**src/rtl/sw_port_out_queue.sv**
```systemverilog
// ---------------------------------------------------------------------------
// sw_port_out_queue
//
// Output-port queue for one switch egress port. Words routed to this port by
// the switch core are buffered in a circular buffer and presented to the port
// consumer with first-word fall-through.
//
// Handshakes:
//   producer side : a word transfers at a rising edge when in_valid && in_ready.
//                   in_valid while !in_ready discards the word (counted as a drop).
//   consumer side : the head word pops at a rising edge when read && ready.
//                   read while !ready changes nothing except the underrun flag.
//   in_ready and ready come from registered state only, so neither depends
//   combinationally on in_valid or read.
//
// Ports:
//   clk, rst_n   clock, asynchronous active-low reset
//   in_data      word from the switch core
//   in_valid     in_data is valid this cycle
//   in_ready     queue can accept a word (level != DEPTH)
//   data         head-of-queue word, valid while ready=1 (holds otherwise)
//   ready        queue non-empty
//   read         consumer pops the head word this cycle
//   level        current occupancy, 0..DEPTH
//   drop_cnt     saturating count of words offered while full
//   underrun     sticky flag: read seen while ready=0
//
// Optional feature macro: SW_PORT_OUT_STATS_EN
//   defined   : drop_cnt and underrun are implemented.
//   undefined : drop_cnt and underrun are tied to 0 and no counter logic exists.
// ---------------------------------------------------------------------------
module sw_port_out_queue #(
    parameter int DATA_W = 8,
    parameter int DEPTH  = 16,
    parameter int LVL_W  = $clog2(DEPTH) + 1
) (
    input  logic              clk,
    input  logic              rst_n,
    input  logic [DATA_W-1:0] in_data,
    input  logic              in_valid,
    output logic              in_ready,
    output logic [DATA_W-1:0] data,
    output logic              ready,
    input  logic              read,
    output logic [LVL_W-1:0]  level,
    output logic [7:0]        drop_cnt,
    output logic              underrun
);

    localparam int               PTR_W    = $clog2(DEPTH);
    localparam logic [LVL_W-1:0] FULL_LVL = LVL_W'(DEPTH);

    // Storage array; contents are not reset, only the pointers are.
    logic [DATA_W-1:0] mem_q [DEPTH];

    logic [PTR_W-1:0]  wr_ptr_q, wr_ptr_d;
    logic [PTR_W-1:0]  rd_ptr_q, rd_ptr_d;
    logic [LVL_W-1:0]  level_q,  level_d;
    logic [DATA_W-1:0] data_q,   data_d;

    logic push;
    logic pop;
    logic ready_w;
    logic in_ready_w;

    assign ready_w    = (level_q != '0);
    assign in_ready_w = (level_q != FULL_LVL);

    always_comb begin
        // Full is judged on the registered level: a pop this cycle does not
        // make room for a push offered in the same cycle.
        push = in_valid && in_ready_w;
        pop  = read && ready_w;

        wr_ptr_d = push ? wr_ptr_q + PTR_W'(1) : wr_ptr_q;
        rd_ptr_d = pop  ? rd_ptr_q + PTR_W'(1) : rd_ptr_q;

        level_d = level_q;
        if (push && !pop) begin
            level_d = level_q + LVL_W'(1);
        end else if (pop && !push) begin
            level_d = level_q - LVL_W'(1);
        end

        // The head word is registered so data can hold its last value once
        // the queue empties. If the next head is the slot being written this
        // cycle (push into an empty queue, or push+pop at level 1), take the
        // incoming word directly since the array is not yet updated.
        data_d = data_q;
        if (level_d != '0) begin
            if (push && (wr_ptr_q == rd_ptr_d)) begin
                data_d = in_data;
            end else begin
                data_d = mem_q[rd_ptr_d];
            end
        end
    end

    always_ff @(posedge clk) begin
        if (push) begin
            mem_q[wr_ptr_q] <= in_data;
        end
    end

    always_ff @(posedge clk or negedge rst_n) begin
        if (!rst_n) begin
            wr_ptr_q <= '0;
            rd_ptr_q <= '0;
            level_q  <= '0;
            data_q   <= '0;
        end else begin
            wr_ptr_q <= wr_ptr_d;
            rd_ptr_q <= rd_ptr_d;
            level_q  <= level_d;
            data_q   <= data_d;
        end
    end

    assign in_ready = in_ready_w;
    assign ready    = ready_w;
    assign level    = level_q;
    assign data     = data_q;

`ifdef SW_PORT_OUT_STATS_EN
    logic [7:0] drop_cnt_q, drop_cnt_d;
    logic       underrun_q, underrun_d;

    always_comb begin
        drop_cnt_d = drop_cnt_q;
        if (in_valid && !in_ready_w && (drop_cnt_q != 8'hFF)) begin
            drop_cnt_d = drop_cnt_q + 8'd1;
        end
        underrun_d = underrun_q | (read && !ready_w);
    end

    always_ff @(posedge clk or negedge rst_n) begin
        if (!rst_n) begin
            drop_cnt_q <= '0;
            underrun_q <= 1'b0;
        end else begin
            drop_cnt_q <= drop_cnt_d;
            underrun_q <= underrun_d;
        end
    end

    assign drop_cnt = drop_cnt_q;
    assign underrun = underrun_q;
`else
    assign drop_cnt = 8'd0;
    assign underrun = 1'b0;
`endif

endmodule
```
**config.mk**
```make
export PLATFORM = asap7
export DESIGN_NAME = sw_port_out_queue
export DESIGN_NICKNAME = d
export VERILOG_FILES = /design/src/rtl/sw_port_out_queue.sv
export SDC_FILE = /design/constraint.sdc
export NUM_CORES = 1
export LEC_CHECK = 0
export BUFFER_PORTS_ARGS = -buffer_cell BUFx2_ASAP7_75t_R
export CAP_MARGIN = 20
export CORE_ASPECT_RATIO = 1.1
export CORE_MARGIN = 1
export CORE_UTILIZATION = 35
export CORNER = BC
export DETAILED_ROUTE_END_ITERATION = 12
export PLACE_DENSITY = 0.54
export SETUP_SLACK_MARGIN = 5.0
export SLEW_MARGIN = 20
export SYNTH_ARGS = -nofsm -noshare
export SYNTH_HDL_FRONTEND = slang
export SYNTH_SLANG_ARGS = --single-unit
export TNS_END_PERCENT = 20
```
**constraint.sdc**
```tcl
# times in ps, capacitances in fF
create_clock -name clk -period 530 [get_ports clk]
set_clock_uncertainty 10 [all_clocks]
set_input_delay 79.5 -clock clk [delete_from_list [all_inputs] [get_ports clk]]
set_output_delay 79.5 -clock clk [all_outputs]
set_load 5 [all_outputs]
```
**asap7_excerpts/config.mk**
```make
# From asap7/config.mk (excerpt)
# The design's config.mk overrides what is set with ?=.
export DONT_USE_CELLS          = *x1p*_ASAP7* *xp*_ASAP7*
export DONT_USE_CELLS          += SDF* ICG*
export IO_PLACER_H             ?= M4
export IO_PLACER_V             ?= M5
export PLACE_DENSITY ?= 0.60
export MIN_ROUTING_LAYER       ?= M2
export MIN_CLK_ROUTING_LAYER   ?= M4
export MAX_ROUTING_LAYER       ?= M7
```
**asap7_excerpts/tech.lef**
```lef
# From asap7/lef/asap7_tech_1x_201209.lef (excerpt)
LAYER M1
  TYPE ROUTING ;
  DIRECTION VERTICAL ;
  PITCH 0.036 ;
  WIDTH 0.018 ;
END M1
LAYER M2
  TYPE ROUTING ;
  DIRECTION HORIZONTAL ;
  WIDTH 0.018 ;
  PITCH 0.045 0.036 ;
END M2
LAYER M3
  TYPE ROUTING ;
  DIRECTION VERTICAL ;
  PITCH 0.036 ;
  WIDTH 0.018 ;
END M3
LAYER M4
  TYPE ROUTING ;
  DIRECTION HORIZONTAL ;
  PITCH 0.048 ;
  WIDTH 0.024 ;
END M4
LAYER M5
  TYPE ROUTING ;
  DIRECTION VERTICAL ;
  PITCH 0.048 ;
  WIDTH 0.024 ;
END M5
LAYER M6
  TYPE ROUTING ;
  DIRECTION HORIZONTAL ;
  PITCH 0.064 ;
  WIDTH 0.032 ;
END M6
LAYER M7
  TYPE ROUTING ;
  DIRECTION VERTICAL ;
  PITCH 0.064 ;
  WIDTH 0.032 ;
  TYPE ROUTING ;
  DIRECTION VERTICAL ;
END M7
# From asap7/lef/asap7sc7p5t_28_R_1x_220121a.lef (excerpt)
SITE asap7sc7p5t
  CLASS CORE ;
  SIZE 0.054 BY 0.270 ;
END asap7sc7p5t
```
**asap7_excerpts/setRC.tcl**
```tcl
# From asap7/setRC.tcl (excerpt)
# kohm/um and fF/um, for estimates until the routed wires are extracted.
set_layer_rc -layer M2 -resistance 4.62311E-02 -capacitance 1.84542E-01
set_layer_rc -layer M3 -resistance 3.63251E-02 -capacitance 1.53955E-01
set_layer_rc -layer M4 -resistance 2.03083E-02 -capacitance 1.89434E-01
set_layer_rc -layer M5 -resistance 1.93005E-02 -capacitance 1.71593E-01
set_layer_rc -layer M6 -resistance 1.18619E-02 -capacitance 1.76146E-01
set_layer_rc -layer M7 -resistance 1.25311E-02 -capacitance 1.47030E-01
set_wire_rc -signal -resistance 3.23151E-02 -capacitance 1.73323E-01
set_wire_rc -clock -resistance 5.13971E-02 -capacitance 1.44549E-01
```
**asap7_excerpts/cells.lib**
```liberty
/* An excerpt, not the whole library; the values are those that the flow read. It holds, for a
   selection of cell families, the type with the most instances after synthesis of the first run. It
   also covers part of the worst setup path after layout of the first run. Delay tables are given
   for some arcs of that path, cut to the rows and columns near its slews and loads. Of an arc's
   conditions, only those that set its delay on the path are kept. All files have the units and
   conditions of the first. Everything else is left out. */
/* asap7/lib/NLDM/asap7sc7p5t_AO_RVT_FF_nldm_211120.lib.gz */
library (asap7sc7p5t_AO_RVT_FF_nldm_211120) {
  delay_model : table_lookup;
  capacitive_load_unit (1,ff);
  leakage_power_unit : "1pW";
  time_unit : "1ps";
  voltage_unit : "1V";
  nom_temperature : 0;
  nom_voltage : 0.77;
  operating_conditions (PVT_0P77V_0C) {
    process : 1;
    temperature : 0;
    voltage : 0.77;
  }
  lu_table_template (delay_template_7x7_x1) {
    variable_1 : input_net_transition;
    variable_2 : total_output_net_capacitance;
  }
  cell (AO21x1_ASAP7_75t_R) {
    area : 0.08748;
    leakage_power () {
      value : 82.0151;
    }
    pin (Y) {
      direction : output;
      function : "(A1 * A2) + (B)";
      max_capacitance : 46.08;
    }
    pin (A1) {
      direction : input;
      capacitance : 0.620008;
    }
    pin (A2) {
      direction : input;
      capacitance : 0.634173;
    }
    pin (B) {
      direction : input;
      capacitance : 0.634463;
    }
  }
  cell (AOI221x1_ASAP7_75t_R) {
    area : 0.20412;
    pin (Y) {
      direction : output;
      function : "(!A1 * !B1 * !C) + (!A1 * !B2 * !C) + (!A2 * !B1 * !C) + (!A2 * !B2 * !C)";
      max_capacitance : 46.08;
      timing () {
        related_pin : "B1";
        timing_sense : negative_unate;
        timing_type : combinational;
        when : "(A1 * !A2 * B2 * !C)";
        cell_fall (delay_template_7x7_x1) {
          index_1 ("40, 80, 160");
          index_2 ("0.72, 1.44, 2.88");
          values ( \
            "18.4039, 22.4711, 29.4039", \
            "23.757, 29.001, 37.8872", \
            "31.1631, 37.6441, 49.275" \
          );
        }
      }
    }
    pin (A1) {
      direction : input;
      capacitance : 0.975663;
    }
    pin (A2) {
      direction : input;
      capacitance : 0.929709;
    }
    pin (B1) {
      direction : input;
      capacitance : 0.978058;
    }
    pin (B2) {
      direction : input;
      capacitance : 0.937198;
    }
    pin (C) {
      direction : input;
      capacitance : 0.953341;
    }
  }
}
/* asap7/lib/NLDM/asap7sc7p5t_INVBUF_RVT_FF_nldm_220122.lib.gz */
library (asap7sc7p5t_INVBUF_RVT_FF_nldm_211120) {
  lu_table_template (delay_template_7x7_x1) {
    variable_1 : input_net_transition;
    variable_2 : total_output_net_capacitance;
  }
  cell (BUFx2_ASAP7_75t_R) {
    area : 0.0729;
    leakage_power () {
      value : 86.9786;
    }
    pin (Y) {
      direction : output;
      function : "A";
      max_capacitance : 92.16;
    }
    pin (A) {
      direction : input;
      capacitance : 0.577042;
    }
  }
  cell (INVx1_ASAP7_75t_R) {
    area : 0.04374;
    leakage_power () {
      value : 32.6162;
    }
    pin (Y) {
      direction : output;
      function : "!A";
      max_capacitance : 46.08;
    }
    pin (A) {
      direction : input;
      capacitance : 0.683716;
    }
  }
  cell (INVx2_ASAP7_75t_R) {
    area : 0.05832;
    pin (Y) {
      direction : output;
      function : "!A";
      max_capacitance : 92.16;
      timing () {
        related_pin : "A";
        timing_sense : negative_unate;
        timing_type : combinational;
        cell_fall (delay_template_7x7_x1) {
          index_1 ("40, 80, 160");
          index_2 ("11.52, 23.04");
          values ( \
            "26.9845, 40.8532", \
            "35.3561, 52.8341", \
            "45.5245, 69.041" \
          );
        }
      }
    }
    pin (A) {
      direction : input;
      capacitance : 1.32045;
    }
  }
}
/* asap7/lib/NLDM/asap7sc7p5t_OA_RVT_FF_nldm_211120.lib.gz */
library (asap7sc7p5t_OA_RVT_FF_nldm_211120) {
  lu_table_template (delay_template_7x7_x1) {
    variable_1 : input_net_transition;
    variable_2 : total_output_net_capacitance;
  }
  cell (OA21x2_ASAP7_75t_R) {
    area : 0.10206;
    pin (Y) {
      direction : output;
      function : "(A1 * B) + (A2 * B)";
      max_capacitance : 92.16;
      timing () {
        related_pin : "A1";
        timing_sense : positive_unate;
        timing_type : combinational;
        cell_fall (delay_template_7x7_x1) {
          index_1 ("5, 10");
          index_2 ("1.44, 2.88");
          values ( \
            "16.9888, 19.4744", \
            "18.0556, 20.5361" \
          );
        }
      }
    }
    pin (A1) {
      direction : input;
      capacitance : 0.618357;
    }
    pin (A2) {
      direction : input;
      capacitance : 0.64849;
    }
    pin (B) {
      direction : input;
      capacitance : 0.636321;
    }
  }
}
/* asap7/lib/NLDM/asap7sc7p5t_SIMPLE_RVT_FF_nldm_211120.lib.gz */
library (asap7sc7p5t_SIMPLE_RVT_FF_nldm_250407) {
  lu_table_template (delay_template_7x7) {
    variable_1 : input_net_transition;
    variable_2 : total_output_net_capacitance;
  }
  cell (AND5x1_ASAP7_75t_R) {
    area : 0.11664;
    pin (Y) {
      direction : output;
      function : "(A * B * C * D * E)";
      max_capacitance : 368.64;
      timing () {
        related_pin : "E";
        timing_sense : positive_unate;
        timing_type : combinational;
        cell_fall (delay_template_7x7) {
          index_1 ("20, 40");
          index_2 ("5.76, 11.52");
          values ( \
            "34.0795, 47.5632", \
            "39.9215, 53.4149" \
          );
        }
      }
    }
    pin (A) {
      direction : input;
      capacitance : 0.565781;
    }
    pin (B) {
      direction : input;
      capacitance : 0.521039;
    }
    pin (C) {
      direction : input;
      capacitance : 0.519626;
    }
    pin (D) {
      direction : input;
      capacitance : 0.519304;
    }
    pin (E) {
      direction : input;
      capacitance : 0.560405;
    }
  }
  cell (NAND2x2_ASAP7_75t_R) {
    area : 0.1458;
    pin (Y) {
      direction : output;
      function : "(!A) + (!B)";
      max_capacitance : 92.16;
      timing () {
        related_pin : "A";
        timing_sense : negative_unate;
        timing_type : combinational;
        cell_rise (delay_template_7x7) {
          index_1 ("40, 80");
          index_2 ("11.52, 23.04");
          values ( \
            "33.517, 48.88", \
            "44.9362, 62.9085" \
          );
        }
      }
    }
    pin (A) {
      direction : input;
      capacitance : 2.09909;
    }
    pin (B) {
      direction : input;
      capacitance : 2.22176;
    }
  }
  cell (NOR2x1_ASAP7_75t_R) {
    area : 0.08748;
    cell_leakage_power : 45.8729;
    leakage_power () {
      value : 45.8729;
    }
    pin (Y) {
      direction : output;
      function : "(!A * !B)";
      max_capacitance : 46.08;
    }
    pin (A) {
      direction : input;
      capacitance : 1.08944;
    }
    pin (B) {
      direction : input;
      capacitance : 1.10419;
    }
  }
}
/* asap7/lib/NLDM/asap7sc7p5t_SEQ_RVT_FF_nldm_220123.lib */
library (asap7sc7p5t_SEQ_RVT_FF_nldm_220123) {
  cell (DFFHQNx1_ASAP7_75t_R) {
    area : 0.2916;
    leakage_power () {
      value : 150.698;
    }
    pin (QN) {
      direction : output;
      function : "IQN";
      max_capacitance : 46.08;
    }
    pin (CLK) {
      direction : input;
      capacitance : 0.52201;
    }
    pin (D) {
      direction : input;
      capacitance : 0.62135;
    }
    ff (IQN,IQNN) {
      clocked_on : "CLK";
      next_state : "!D";
    }
  }
}
```
# Word-level counts from Yosys, hierarchy flattened
# Memory sizes are Yosys's and may differ from the RTL's. A register that Yosys moved wholly into a read port is not among the register bits.
# Index checks and enable logic that the tools add are counted.
totals:
  register_bits: 13
  ram_bits: 128
  inputBits: 12
  elab_cells: 23
  memories: 1
classes:
  n_addsub: 4
  n_eq_ne: 1
  mux: 5
  n_reduce_logical: 9
mem_list:
  columns: ["name", "words", "width", "rd", "rd_ports_with_merged_regs", "write_ports", "line_no", "source"]
  rows:
  - ["mem_q", 16, 8, 1, 1, 1, "54", "logic [DATA_W-1:0] mem_q [DEPTH];"]
op_table:
  columns: ["operator", "n"]
  rows:
  - ["$mux W5", 2]
  - ["$reduce_bool A5 Y1", 2]
  - ["$add A4 B1 Y4 const B", 2]
  - ["$add A5 B1 Y5 const B", 1]
  - ["$ne A5 B5 Y1 const B", 1]
  - ["$sub A5 B1 Y5 const B", 1]
  - ["$logic_and A1 B1 Y1", 4]
  - ["$mux W4", 1]
  - ["$logic_not A1 Y1", 3]
  - ["$mux W1", 2]

# Longest topological paths before layout
# Gate-level depths: netlist of the first run.
logic_depth:
  word_depth: 7
  depth_mapped: 11
  ltp_nobuf: 8

# Worst setup path before layout of the first run
# OpenSTA, ideal clock, no wires.
synth_timing:
  kind: "input to register"
  start: "input read"
  end: "register data_q[0] (netlist: data[0]), read port of mem_q"
  setup_time_ps: 14.6
  t_arrival_ps: 293.2
  t_required_ps: 505.4
  slack_ps: 212.2
  cell_stages: 10
  path_buffers: 2
  cell_sequence: "BUFx2 > INVx2 > AOI221x1 > NAND2x2 > INVx2 > BUFx6f > XNOR2x1 > AND5x1 > AO21x1 > OA21x2"
synth_between:
  elab_cells_between_ends: 8
  classes_between: "mux: 3; reduce/logical: 5"
synth_lines:
  columns: ["item", "line_no", "source"]
  rows:
  - ["start, declared", "44", "input logic read,"]
  - ["$logic_and A1 B1 Y1", "73", "pop = read && ready_w;"]
  - ["$mux W4", "76", "rd_ptr_d = pop ? rd_ptr_q + PTR_W'(1) : rd_ptr_q;"]
  - ["via rd_ptr_d[1]", "57", "logic [PTR_W-1:0] rd_ptr_q, rd_ptr_d;"]
  - ["end, declared", "59", "logic [DATA_W-1:0] data_q, data_d;"]
# The timed path passes the listed nets, and every way through them passes these cells.
# A chain may end at the register's enable or synchronous reset.

# Worst setup path after layout of the first run
layout_timing:
  start: "register level_q[0] (netlist: level[0])"
  end: "register data_q[2] (netlist: data[2]), read port of mem_q"
layout_between:
  elab_chain_len: 7
  elab_cells_between_ends: 14
  classes_between: "add/sub: 2; eq/ne: 1; mux: 3; reduce/logical: 8"
layout_lines:
  columns: ["item", "line_no", "source"]
  rows:
  - ["start, declared", "58", "logic [LVL_W-1:0] level_q, level_d;"]
  - ["start signal, assigned", "114", "level_q <= level_d;"]
  - ["parallel branches: the longest is 7 deep, another holds $sub A5 B1 Y5", null, null]
# Several ways; the timed one is not identified.

# Cells and area after synthesis of the first run, for the excerpt's cell types
synth_cells_by_type:
  columns: ["lib_cell", "n", "area_um2"]
  rows:
  - ["AO21x1", 147, 12.860]
  - ["NOR2x1", 140, 12.247]
  - ["DFFHQNx1", 128, 37.325]
  - ["BUFx2", 70, 5.103]
  - ["INVx1", 56, 2.449]
  - ["AND5x1", 11, 1.283]
  - ["OA21x2", 11, 1.123]
  - ["INVx2", 3, 0.175]
  - ["AOI221x1", 1, 0.204]
  - ["NAND2x2", 1, 0.146]
  - ["types not in the excerpt (25)", 254, 33.767]
  - ["all cells", 822, 106.682]

# Worst setup path after layout of the first run, arc by arc
# Loads are pin plus wire capacitance. Wire resistance can move a delay away from a plain table lookup.
layout_launch:
  kind: "register to register"
  launch_clk_at_ps: 62.5
layout_arcs:
  columns: ["lib_cell", "pins", "edges", "input_wire_delay_ps", "input_transition_ps", "output_load_fF", "cell_delay_ps", "t_out_ps"]
  rows:
  - ["DFFASRHQNx1", "CLK to QN", "rise to rise", 0.0, 12.3, 7.04, 61.5, 124.0]
  - ["AND4x1", "A to Y", "rise to rise", 0.6, 52.6, 9.27, 53.5, 178.2]
  - ["AOI221x1", "B1 to Y", "rise to fall", 1.5, 63.5, 0.78, 21.9, 201.6]
  - ["BUFx3", "A to Y", "fall to fall", 0.1, 35.6, 22.18, 31.5, 233.2]
  - ["NAND2x2", "A to Y", "fall to rise", 6.6, 49.9, 17.23, 43.6, 283.4]
  - ["INVx2", "A to Y", "rise to fall", 1.2, 64.6, 14.57, 35.2, 319.7]
  - ["XNOR2x1", "B to Y", "fall to fall", 1.7, 52.3, 0.60, 23.2, 344.7]
  - ["OR5x2", "C to Y", "fall to fall", 0.0, 14.4, 5.93, 47.9, 392.6]
  - ["AND5x1", "E to Y", "fall to fall", 0.9, 27.0, 0.65, 24.2, 417.8]
  - ["OA21x2", "A1 to Y", "fall to fall", 0.0, 6.5, 0.70, 16.0, 433.8]
layout_path_end:
  t_arrival_ps: 433.8
  t_required_ps: 577.9
  slack_ps: 144.1

==> flow_metrics.py, run 1 <==
metrics = {
    "outcome": {
        "outcome": "complete, no violations",
    },
    "global_routing": {
        "grt_pass1_vias": 5996,
        "grtUsageTotal_pct": 7.46,
        "grt_start_max_net_pins": 49,
        "grt_overflow_total": 0,
        "grt_pass1_wl_um": 3440,
    },
    "finish": {
        "final_common_cell": "AO21x1",
        "mostFrequentLayoutCells": "AO21x1 (147), NOR2x1 (140), DFFHQNx1 (128), INVx1 (56), NAND2x1 (48)",
        "utilization_pct": 38.2,
        "drive_above_1_share_pct": 16.1,
        "instances_no_fill": 972,
        "fin_nets": 837,
        "nFillCells": 1464,
        "area_growth_pct": 7.31,
        "num_antenna_cells": 0,
    },
    "logic_synthesis": {
        "ys_types": 35,
        "async_reset_ff_share_pct": 14.1,
        "syn_inst": 822,
        "ys_ff_latch": 149,
        "yosysSeqAreaShare_pct": 42.4,
        "synth_flop_cell": "DFFHQNx1",
        "syn_area_um2": 107,
        "avgSynthCellArea_um2": 0.130,
        "yosys_warnings": 1,
    },
    "clock_network": {
        "cts_hold_buf": 0,
        "htree_levels": 4,
        "post_cts_resized": 0,
        "clock-sinks": 149,
        "numCtsBuffers": 17,
        "max-clock-path-buffers": 2,
        "clock_latency_ps": 63,
        "cts_root_buf": "BUFx4",
        "path_clk_slew_ps": 12,
        "cts_setup_buffers": 0,
        "cts_tree": "built",
    },
    "detailed_routing": {
        "vias": 7015,
        "wl_m4_um": 135,
        "ant_nets": 0,
        "drtIter0Drc": 116,
        "viasPerCell": 7.22,
        "wl_per_cell_um": 2.38,
        "dr.pass1.iters": 4,
        "wl_m3_um": 1110,
        "wl_um": 2310,
        "drt-m2-wl_um": 1010,
        "drc": 0,
    },
    "sta": {
        "timing.slew.headroom_pct": 44.6,
        "worst_pin_slew_ps": 177,
        "setup_viol": 0,
        "setup_tns_ps": 0,
        "min_period_ps": 386,
        "fin_crit_sh_pct": 72.8,
        "fmax_ghz": 2.59,
        "maxSlewViolCount": 0,
        "hold_violations": 0,
        "grt_setup_unrepaired": "false",
    },
    "place": {
        "dp.cells": 940,
        "gp_congestion": 0.567,
        "hpwl_um": 1540,
        "port-buffer-count": 26,
    },
    "run": {
        "max-cap-violations": 0,
    },
    "critical_path": {
        "required_ps": 578,
        "timing.rr.end": "data[2]",
        "worstSetupStartpointType": "flip-flop",
        "crit_path_end": "data[2]",
        "path_max_fanout": 25,
        "critPathKind": "reg -> reg",
        "rr_worst_depth": 9,
        "crit_path_start": "level[0]",
        "rr_startpoint": "level[0]",
        "worst_setup_path_end_kind": "flip-flop",
        "arrival_ps": 434,
        "r2r_slack_ps": 144,
    },
    "die": {
        "row_count": 67,
        "die_w_um": 18.6,
        "coreArea_um2": 300,
        "io-pin-count": 36,
        "initial_core_util_pct": 35.6,
        "dieArea_um2": 379,
        "die_h_um": 20.3,
    },
    "pwr": {
        "cellPowerDensity_mw_per_mm2": 24500,
        "p_leak_nw": 64.3,
        "peakVddDrop_mv": 8.25,
    },
    "min_path": {
        "worstHoldPathType": "in -> async",
    },
}
-- sequential cells by signal, indices dropped and copies added, names as in the netlist --
signal / cells
wr_ptr_q: 4
level: 5
data: 8
rd_ptr_q: 4
mem_q: 128
-- power by group --
| group | leakage (nW) | switching (mW) | internal, mW |
|---|---|---|---|
| combinational | 36.7 | 0.618 | 0.665 |
| sequential | 22.0 | 0.214 | 0.844 |
| clock | 5.55 | 0.178 | 0.290 |
-- final cells by class --
type                            count  area (µm²)  area share [%]
Tie cell                           30        1.31            1.15
Tap cell                          134        3.91            3.41
Inverter                           60        2.71            2.37
Sequential cell                   149        45.3            39.6
Clock inverter                      6       0.569           0.497
Clock buffer                       26        5.37            4.69
Multi-Input combinational cell    536        52.9            46.2
Timing Repair Buffer               31        2.39            2.09
-- cell families after synthesis --
group / Yosys count / synth area share (%)
flip-flops: 149 / 42.4
other: 2 / 0.0820
XOR/XNOR: 19 / 2.88
AO/OA/AOI/OAI: 224 / 22.0
AND/OR/NAND/NOR: 293 / 24.8
buffers and inverters: 135 / 7.84
-- worst min-delay path by stage --
stage / cells past startpoint / start / endpoint
after floorplan: 2 / mem_q[8][1] / mem_q[8][1]
after global placement: 2 / mem_q[8][1] / mem_q[8][1]
after detailed placement: 2 / mem_q[8][1] / mem_q[8][1]
after CTS: 1 / rst_n / level[4]
after global routing: 1 / rst_n / level[4]
final: 1 / rst_n / level[1]
-- worst max-delay path, cell delays in order, from the launching register on --
cell	delay (ps)
DFFASRHQNx1	62
AND4x1	54
AOI221x1	22
BUFx3	32
NAND2x2	44
INVx2	35
XNOR2x1	23
OR5x2	48
AND5x1	24
OA21x2	16
-- layer usage --
layer / track usage [%] / part of all wire [%] / vias to the layer above
M1: - / - / 2728
M2: 18.1 / 44 / 3934
M3: 14.6 / 48 / 311
M4: 1.81 / 5.8 / 42
M5: 1.87 / 2.1 / 0
M6: 0 / 0 / 0
M7: 0 / 0 / -
-- through the flow --
stage / worst slack (ps) / area [µm²] / total power [mW] / hold WS, ps
CTS: 146 / 114 / 2.82 / 13.1
global route: 133 / 114 / 2.90 / 13.0
finish: 144 / 114 / 2.81 / 15.3
detailed placement: 146 / 109 / 2.35 / 37.7
global placement: 148 / 109 / 2.35 / 38.1
floorplan: 212 / 108 / 2.22 / 35.9
-- cell usage after synthesis, drive strengths merged (3+ instances only) --
cell type | instances | area [µm²]
AO221 | 9 | 1.31
DFFHQN | 128 | 37.3
DFFASRHQN | 21 | 7.96
OA21 | 11 | 1.12
AND2 | 16 | 1.40
XOR2 | 3 | 0.481
AO21 | 147 | 12.9
NOR2 | 140 | 12.2
AND4 | 3 | 0.306
OR3 | 25 | 2.19
OR5 | 5 | 0.598
AOI21 | 10 | 1.17
OA211 | 21 | 2.45
BUF | 75 | 5.66
OR4 | 5 | 0.510
INV | 60 | 2.71
AND3 | 36 | 3.15
NAND2 | 49 | 4.34
AND5 | 11 | 1.28
XNOR2 | 16 | 2.60
AOI211 | 24 | 4.20
(Power assumes the default switching activity.)
==> inputs of run 2 (changes only) <==
PLACE_DENSITY = 0.55   (was 0.54)
clock period = 320 ps   (was 530 ps; I/O delays follow)
==> run 2 against run 1 <==
Effect of this change: sequential share of layout area fell by 0.32 points; clock power grew 42%; design area is 0.83% higher; critical path depth shrank 1; sequential power rose by 61%; register-to-register slack lost 120 ps; largest cell class unchanged; highest routed layer unchanged.
==> flow_metrics.py, run 2 (synthesized netlist as in run 1, its figures left out) <==
metrics = {
    "sta": {
        "worst_pin_slew_ps": 168,
        "grt_setup_unrepaired": "false",
        "setup_viol": 0,
        "hold_violations": 0,
        "fmax_ghz": 3.37,
        "min_period_ps": 297,
        "fin_crit_sh_pct": 92.8,
        "setup_tns_ps": 0,
        "timing.slew.headroom_pct": 47.6,
        "maxSlewViolCount": 0,
    },
    "critical_path": {
        "timing.rr.end": "data[2]",
        "path_max_fanout": 8,
        "worst_setup_path_end_kind": "flip-flop",
        "rr_startpoint": "level[3]",
        "rr_worst_depth": 8,
        "r2r_slack_ps": 23,
        "required_ps": 370,
        "worstSetupStartpointType": "flip-flop",
        "critPathKind": "reg -> reg",
        "crit_path_start": "level[3]",
        "arrival_ps": 347,
    },
    "detailed_routing": {
        "wl_per_cell_um": 2.31,
        "drtIter0Drc": 198,
        "vias": 7031,
        "top_layer_used": "M5",
        "drc": 0,
        "viasPerCell": 7.07,
        "wl_m3_um": 1110,
        "wl_um": 2290,
        "drt-m2-wl_um": 1000,
        "wl_m4_um": 132,
        "dr.pass1.iters": 7,
        "ant_nets": 0,
    },
    "clock_network": {
        "clock-sinks": 149,
        "post_cts_resized": 0,
        "cts_setup_buffers": 0,
        "path_clk_slew_ps": 12,
        "max-clock-path-buffers": 2,
        "cts_hold_buf": 2,
        "clock_latency_ps": 65,
        "numCtsBuffers": 17,
        "htree_levels": 4,
        "cts_tree": "built",
        "cts_root_buf": "BUFx4",
    },
    "finish": {
        "fin_area_um2": 115,
        "mostFrequentLayoutCells": "AO21x1 (147), NOR2x1 (140), DFFHQNx1 (128), INVx1 (56), NAND2x1 (48)",
        "fin_nets": 859,
        "area_growth_pct": 8.20,
        "num_antenna_cells": 0,
        "regMostFlops": "mem_q",
        "drive_above_1_share_pct": 18.3,
        "final_common_cell": "AO21x1",
        "largest_reg_flops": 128,
    },
    "global_routing": {
        "grt_overflow_total": 0,
        "grtUsageTotal_pct": 7.54,
        "grt_start_max_net_pins": 53,
        "grt_pass1_vias": 6021,
        "grt_pass1_wl_um": 3470,
    },
    "place": {
        "hpwl_um": 1520,
        "gp_congestion": 0.590,
        "port-buffer-count": 26,
        "dpl_cell_area_um2": 110,
    },
    "die": {
        "die_h_um": 20.3,
        "io-pin-count": 36,
        "row_count": 67,
        "coreArea_um2": 300,
        "initial_core_util_pct": 35.6,
        "die_w_um": 18.6,
        "dieArea_um2": 379,
    },
    "pwr": {
        "finalPower_mw": 4.59,
        "p_leak_nw": 65.0,
        "peakVddDrop_mv": 14.1,
        "cellPowerDensity_mw_per_mm2": 39700,
    },
    "run": {
        "max-cap-violations": 0,
    },
    "outcome": {
        "outcome": "complete, no violations",
    },
    "min_path": {
        "worstHoldPathType": "in -> async",
    },
}
[run 2: where the power goes]
part	internal, mW	switching (mW)
Sequential	1.40	0.314
Clock	0.368	0.296
Combinational	1.13	1.08
[run 2: worst max-delay path by stage]
stage                         end  slack, ps
after detailed placement  data[2]         25
final                     data[2]         23
after CTS                 data[2]         25
after floorplan           data[0]         22
after global placement    data[2]         27
after global routing      data[2]         16
[run 2: area by class of cell]
cell class              count  area [µm²]
fillers                  1481         184
multi-input cells         536        52.9
flip-flops and latches    149        45.3
repair buffers             53        4.34
clock buffers              22        4.05
well taps                 134        3.91
inverters                  60        2.71
tie cells                  30        1.31
clock inverters            10       0.875
[run 2: per-layer routing]
metal  vias up  global-route usage [%]
M6           0                       0
M1        2775                       -
M5           0                    1.86
M4          41                    1.81
M2        3947                    18.1
M7           -                       0
M3         268                    14.9
[run 2: worst max-delay path, stage by stage (launching register included)]
cell and delay, ps:
DFFASRHQNx1 53, AND5x1 39, OR4x1 29, XNOR2x2 35, INVx4 10, XNOR2x2 25
OR5x2 48, AND5x1 24, OA21x2 16
[run 2: stage by stage]
stage	hold slack, ps	utilization, %	setup slack [ps]	instances
global placement	38.0	36.8	27.2	960
global route	3.47	38.5	16.2	994
CTS	5.68	38.5	25.5	994
floorplan	21.1	-	22.2	850
finish	4.93	38.5	23.2	994
detailed placement	37.6	36.8	25.4	960
==> inputs of run 3 (changes only) <==
ABC_AREA = 1   (was not set)
CORE_UTILIZATION = 56   (was 35)
PLACE_DENSITY = 0.79   (was 0.55)
==> run 3 against run 2 <==
Effect of this change: register-to-register slack lost 12 ps; power grew 7.4%; non-clock buffer count is 3 higher; clock-buffer cell count increased by 1; fmax fell by 3.9%; via count rose by 5.9%; synthesized cell count is 9.7% higher; critical endpoint is now data[0]; sequential share of layout area decreased by 2.9 points; core utilization increased by 23 points; highest routed layer unchanged; design area increased by 8.1%; combinational power grew 15%; routed wire length shrank 4.9%.
==> flow_metrics.py, run 3 <==
metrics = {
    "outcome": {
        "outcome": "complete, no violations",
    },
    "logic_synthesis": {
        "ys_ff_latch": 149,
        "yosysSeqAreaShare_pct": 39.6,
        "async_reset_ff_share_pct": 14.1,
        "synth_area_leaders": "DFFHQNx1 (33%), NAND2x1 (12%), OAI21x1 (9.7%)",
        "syn_inst": 902,
        "synth_flop_cell": "DFFHQNx1",
        "yosys_warnings": 1,
        "ys_types": 27,
        "yosysMostFrequentCell": "NAND2x1",
        "avgSynthCellArea_um2": 0.127,
        "synthDominantCellAreaShare_pct": 32.6,
        "synth_common_cells": "NAND2x1 (155), DFFHQNx1 (128), OAI21x1 (95)",
        "syn_area_um2": 114,
        "synth_top_area_cell": "DFFHQNx1",
    },
    "detailed_routing": {
        "drtIter0Drc": 155,
        "ant_nets": 0,
        "drc": 0,
        "wl_um": 2180,
        "vias": 7443,
        "dr.pass1.iters": 4,
        "viasPerCell": 7.04,
        "wl_per_cell_um": 2.06,
    },
    "place": {
        "dp.cells": 1015,
        "port-buffer-count": 26,
        "dpl_worst_slack_ps": 15.0,
        "dpl_cell_area_um2": 117,
        "hpwl_um": 1410,
        "gp_congestion": 0.559,
    },
    "pwr": {
        "p_leak_nw": 74.2,
        "switchingPower_mw": 1.98,
        "peakVddDrop_mv": 10.6,
        "swShare_pct": 40.1,
        "clock_power_share_pct": 16.8,
        "power_frac_seq_pct": 31.5,
        "p_comb_share_pct": 51.7,
        "finalPower_mw": 4.93,
        "intPower_mw": 2.95,
        "cellPowerDensity_mw_per_mm2": 39500,
    },
    "clock_network": {
        "max-clock-path-buffers": 2,
        "numCtsBuffers": 17,
        "cts_root_buf": "BUFx4",
        "htree_levels": 4,
        "cts_tree": "built",
        "clock_latency_ps": 67,
        "clock-sinks": 149,
        "path_clk_slew_ps": 12,
    },
    "global_routing": {
        "grt_pass1_vias": 6687,
        "grt_overflow_total": 0,
        "grt_pass1_wl_um": 3430,
        "grtUsageTotal_pct": 10.2,
        "grt_start_max_net_pins": 41,
    },
    "sta": {
        "fmax_ghz": 3.24,
        "min_period_ps": 309,
        "worst_pin_slew_ps": 117,
        "grt_setup_unrepaired": "false",
        "worst_slack_ps": 11.1,
        "setup_tns_ps": 0,
        "timing.slew.headroom_pct": 63.5,
        "fin_crit_sh_pct": 96.5,
        "hold_violations": 0,
        "setup_viol": 0,
        "maxSlewViolCount": 0,
    },
    "finish": {
        "mostFrequentLayoutCells": "NAND2x1 (155), DFFHQNx1 (128), OAI21x1 (95), OA21x2 (91), AO21x1 (73)",
        "drive_above_1_share_pct": 24.4,
        "num_antenna_cells": 0,
        "largest_reg_flops": 128,
        "fin_nets": 946,
        "final_common_cell": "NAND2x1",
        "area_growth_pct": 9.13,
        "fin_area_um2": 125,
        "instances_no_fill": 1057,
        "regMostFlops": "mem_q",
    },
    "run": {
        "max-cap-violations": 0,
    },
    "critical_path": {
        "r2r_slack_ps": 11,
        "arrival_ps": 344,
        "required_ps": 355,
        "critPathKind": "reg -> reg",
        "rr_worst_depth": 12,
        "rr_startpoint": "level[3]",
        "timing.rr.end": "data[0]",
        "worstSetupStartpointType": "flip-flop",
        "worst_setup_path_end_kind": "flip-flop",
        "path_max_fanout": 30,
    },
    "die": {
        "initial_core_util_pct": 56.8,
        "die_h_um": 17.0,
        "io-pin-count": 36,
        "dieArea_um2": 265,
        "die_w_um": 15.6,
        "coreArea_um2": 201,
        "row_count": 55,
    },
    "min_path": {
        "worstHoldPathType": "in -> async",
    },
}
## run 3: how the worst max path moves through the flow
stage | endpoint | cells after the start | slack (ps) | start
after CTS | data[0] | 12 | 12 | level[1]
after floorplan | data[3] | 12 | 16 | level[0]
final | data[0] | 12 | 11 | level[3]
after global placement | mem_q[6][7] | 8 | 18 | level[1]
after detailed placement | data[7] | 12 | 15 | level[1]
after global routing | data[4] | 11 | 6 | level[3]
## run 3: worst max-delay path, cell delays in order (launching register included)
cell         delay (ps)
DFFASRHQNx1          53
NAND2x1              25
NOR2x2               15
AOI21x1              14
BUFx3                23
XOR2x2               28
BUFx6f               19
AO21x1               28
AOI21x1              12
NOR2x1               12
NOR2x1               12
NOR2x1               11
OAI21x1               9
## run 3: final cells by class
cell class | count | area [µm²]
inverters | 69 | 3.05
multi-input cells | 611 | 60.4
fillers | 1065 | 76.5
well taps | 110 | 3.21
flip-flops and latches | 149 | 45.3
tie cells | 30 | 1.31
repair buffers | 56 | 4.93
clock buffers | 23 | 5.58
clock inverters | 9 | 1.04
## run 3: routing by layer
layer | track usage (%) | routed length (µm)
M7 | 0 | 0
M6 | 0 | 0
M5 | 2.30 | 31
M4 | 2.21 | 230
M3 | 21.4 | 1110
M2 | 23.6 | 809
## run 3: cell families (layout without fill, tap and decap cells)
logic type      Yosys count  in the layout  synth area share, %
compound gates          279            279                 25.4
xor+xnor                 15             15                 2.12
buf+inv                 140            157                 7.51
flops                   149            149                 39.6
other cells               2             30               0.0765
simple gates            317            317                 25.2
## run 3: stage by stage
stage	util [%]	hold WS [ps]
2_1_floorplan	-	21.1
3_3_place_gp	58.2	33.8
3_5_place_dp	58.2	33.7
4_1_cts	61.6	6.41
5_1_grt	62.0	5.31
6_report	62.0	6.52
## run 3: power by group through the flow
| stage | Clock [mW] | Combinational, mW | Sequential (mW) |
|---|---|---|---|
| floorplan | 0 | 2.27 | 1.56 |
| global placement | 0 | 2.49 | 1.57 |
| detailed placement | 0 | 2.50 | 1.57 |
| CTS | 0.832 | 2.51 | 1.55 |
| global route | 0.853 | 2.65 | 1.57 |
| finish | 0.829 | 2.54 | 1.55 |
## run 3: timing repair
item,4_1_cts,5_1_grt
setup endpoints to repair,0,8
setup buffers,0,8
endpoints found under the hold margin,21,0
gates resized for setup,0,1
hold buffers,2,0
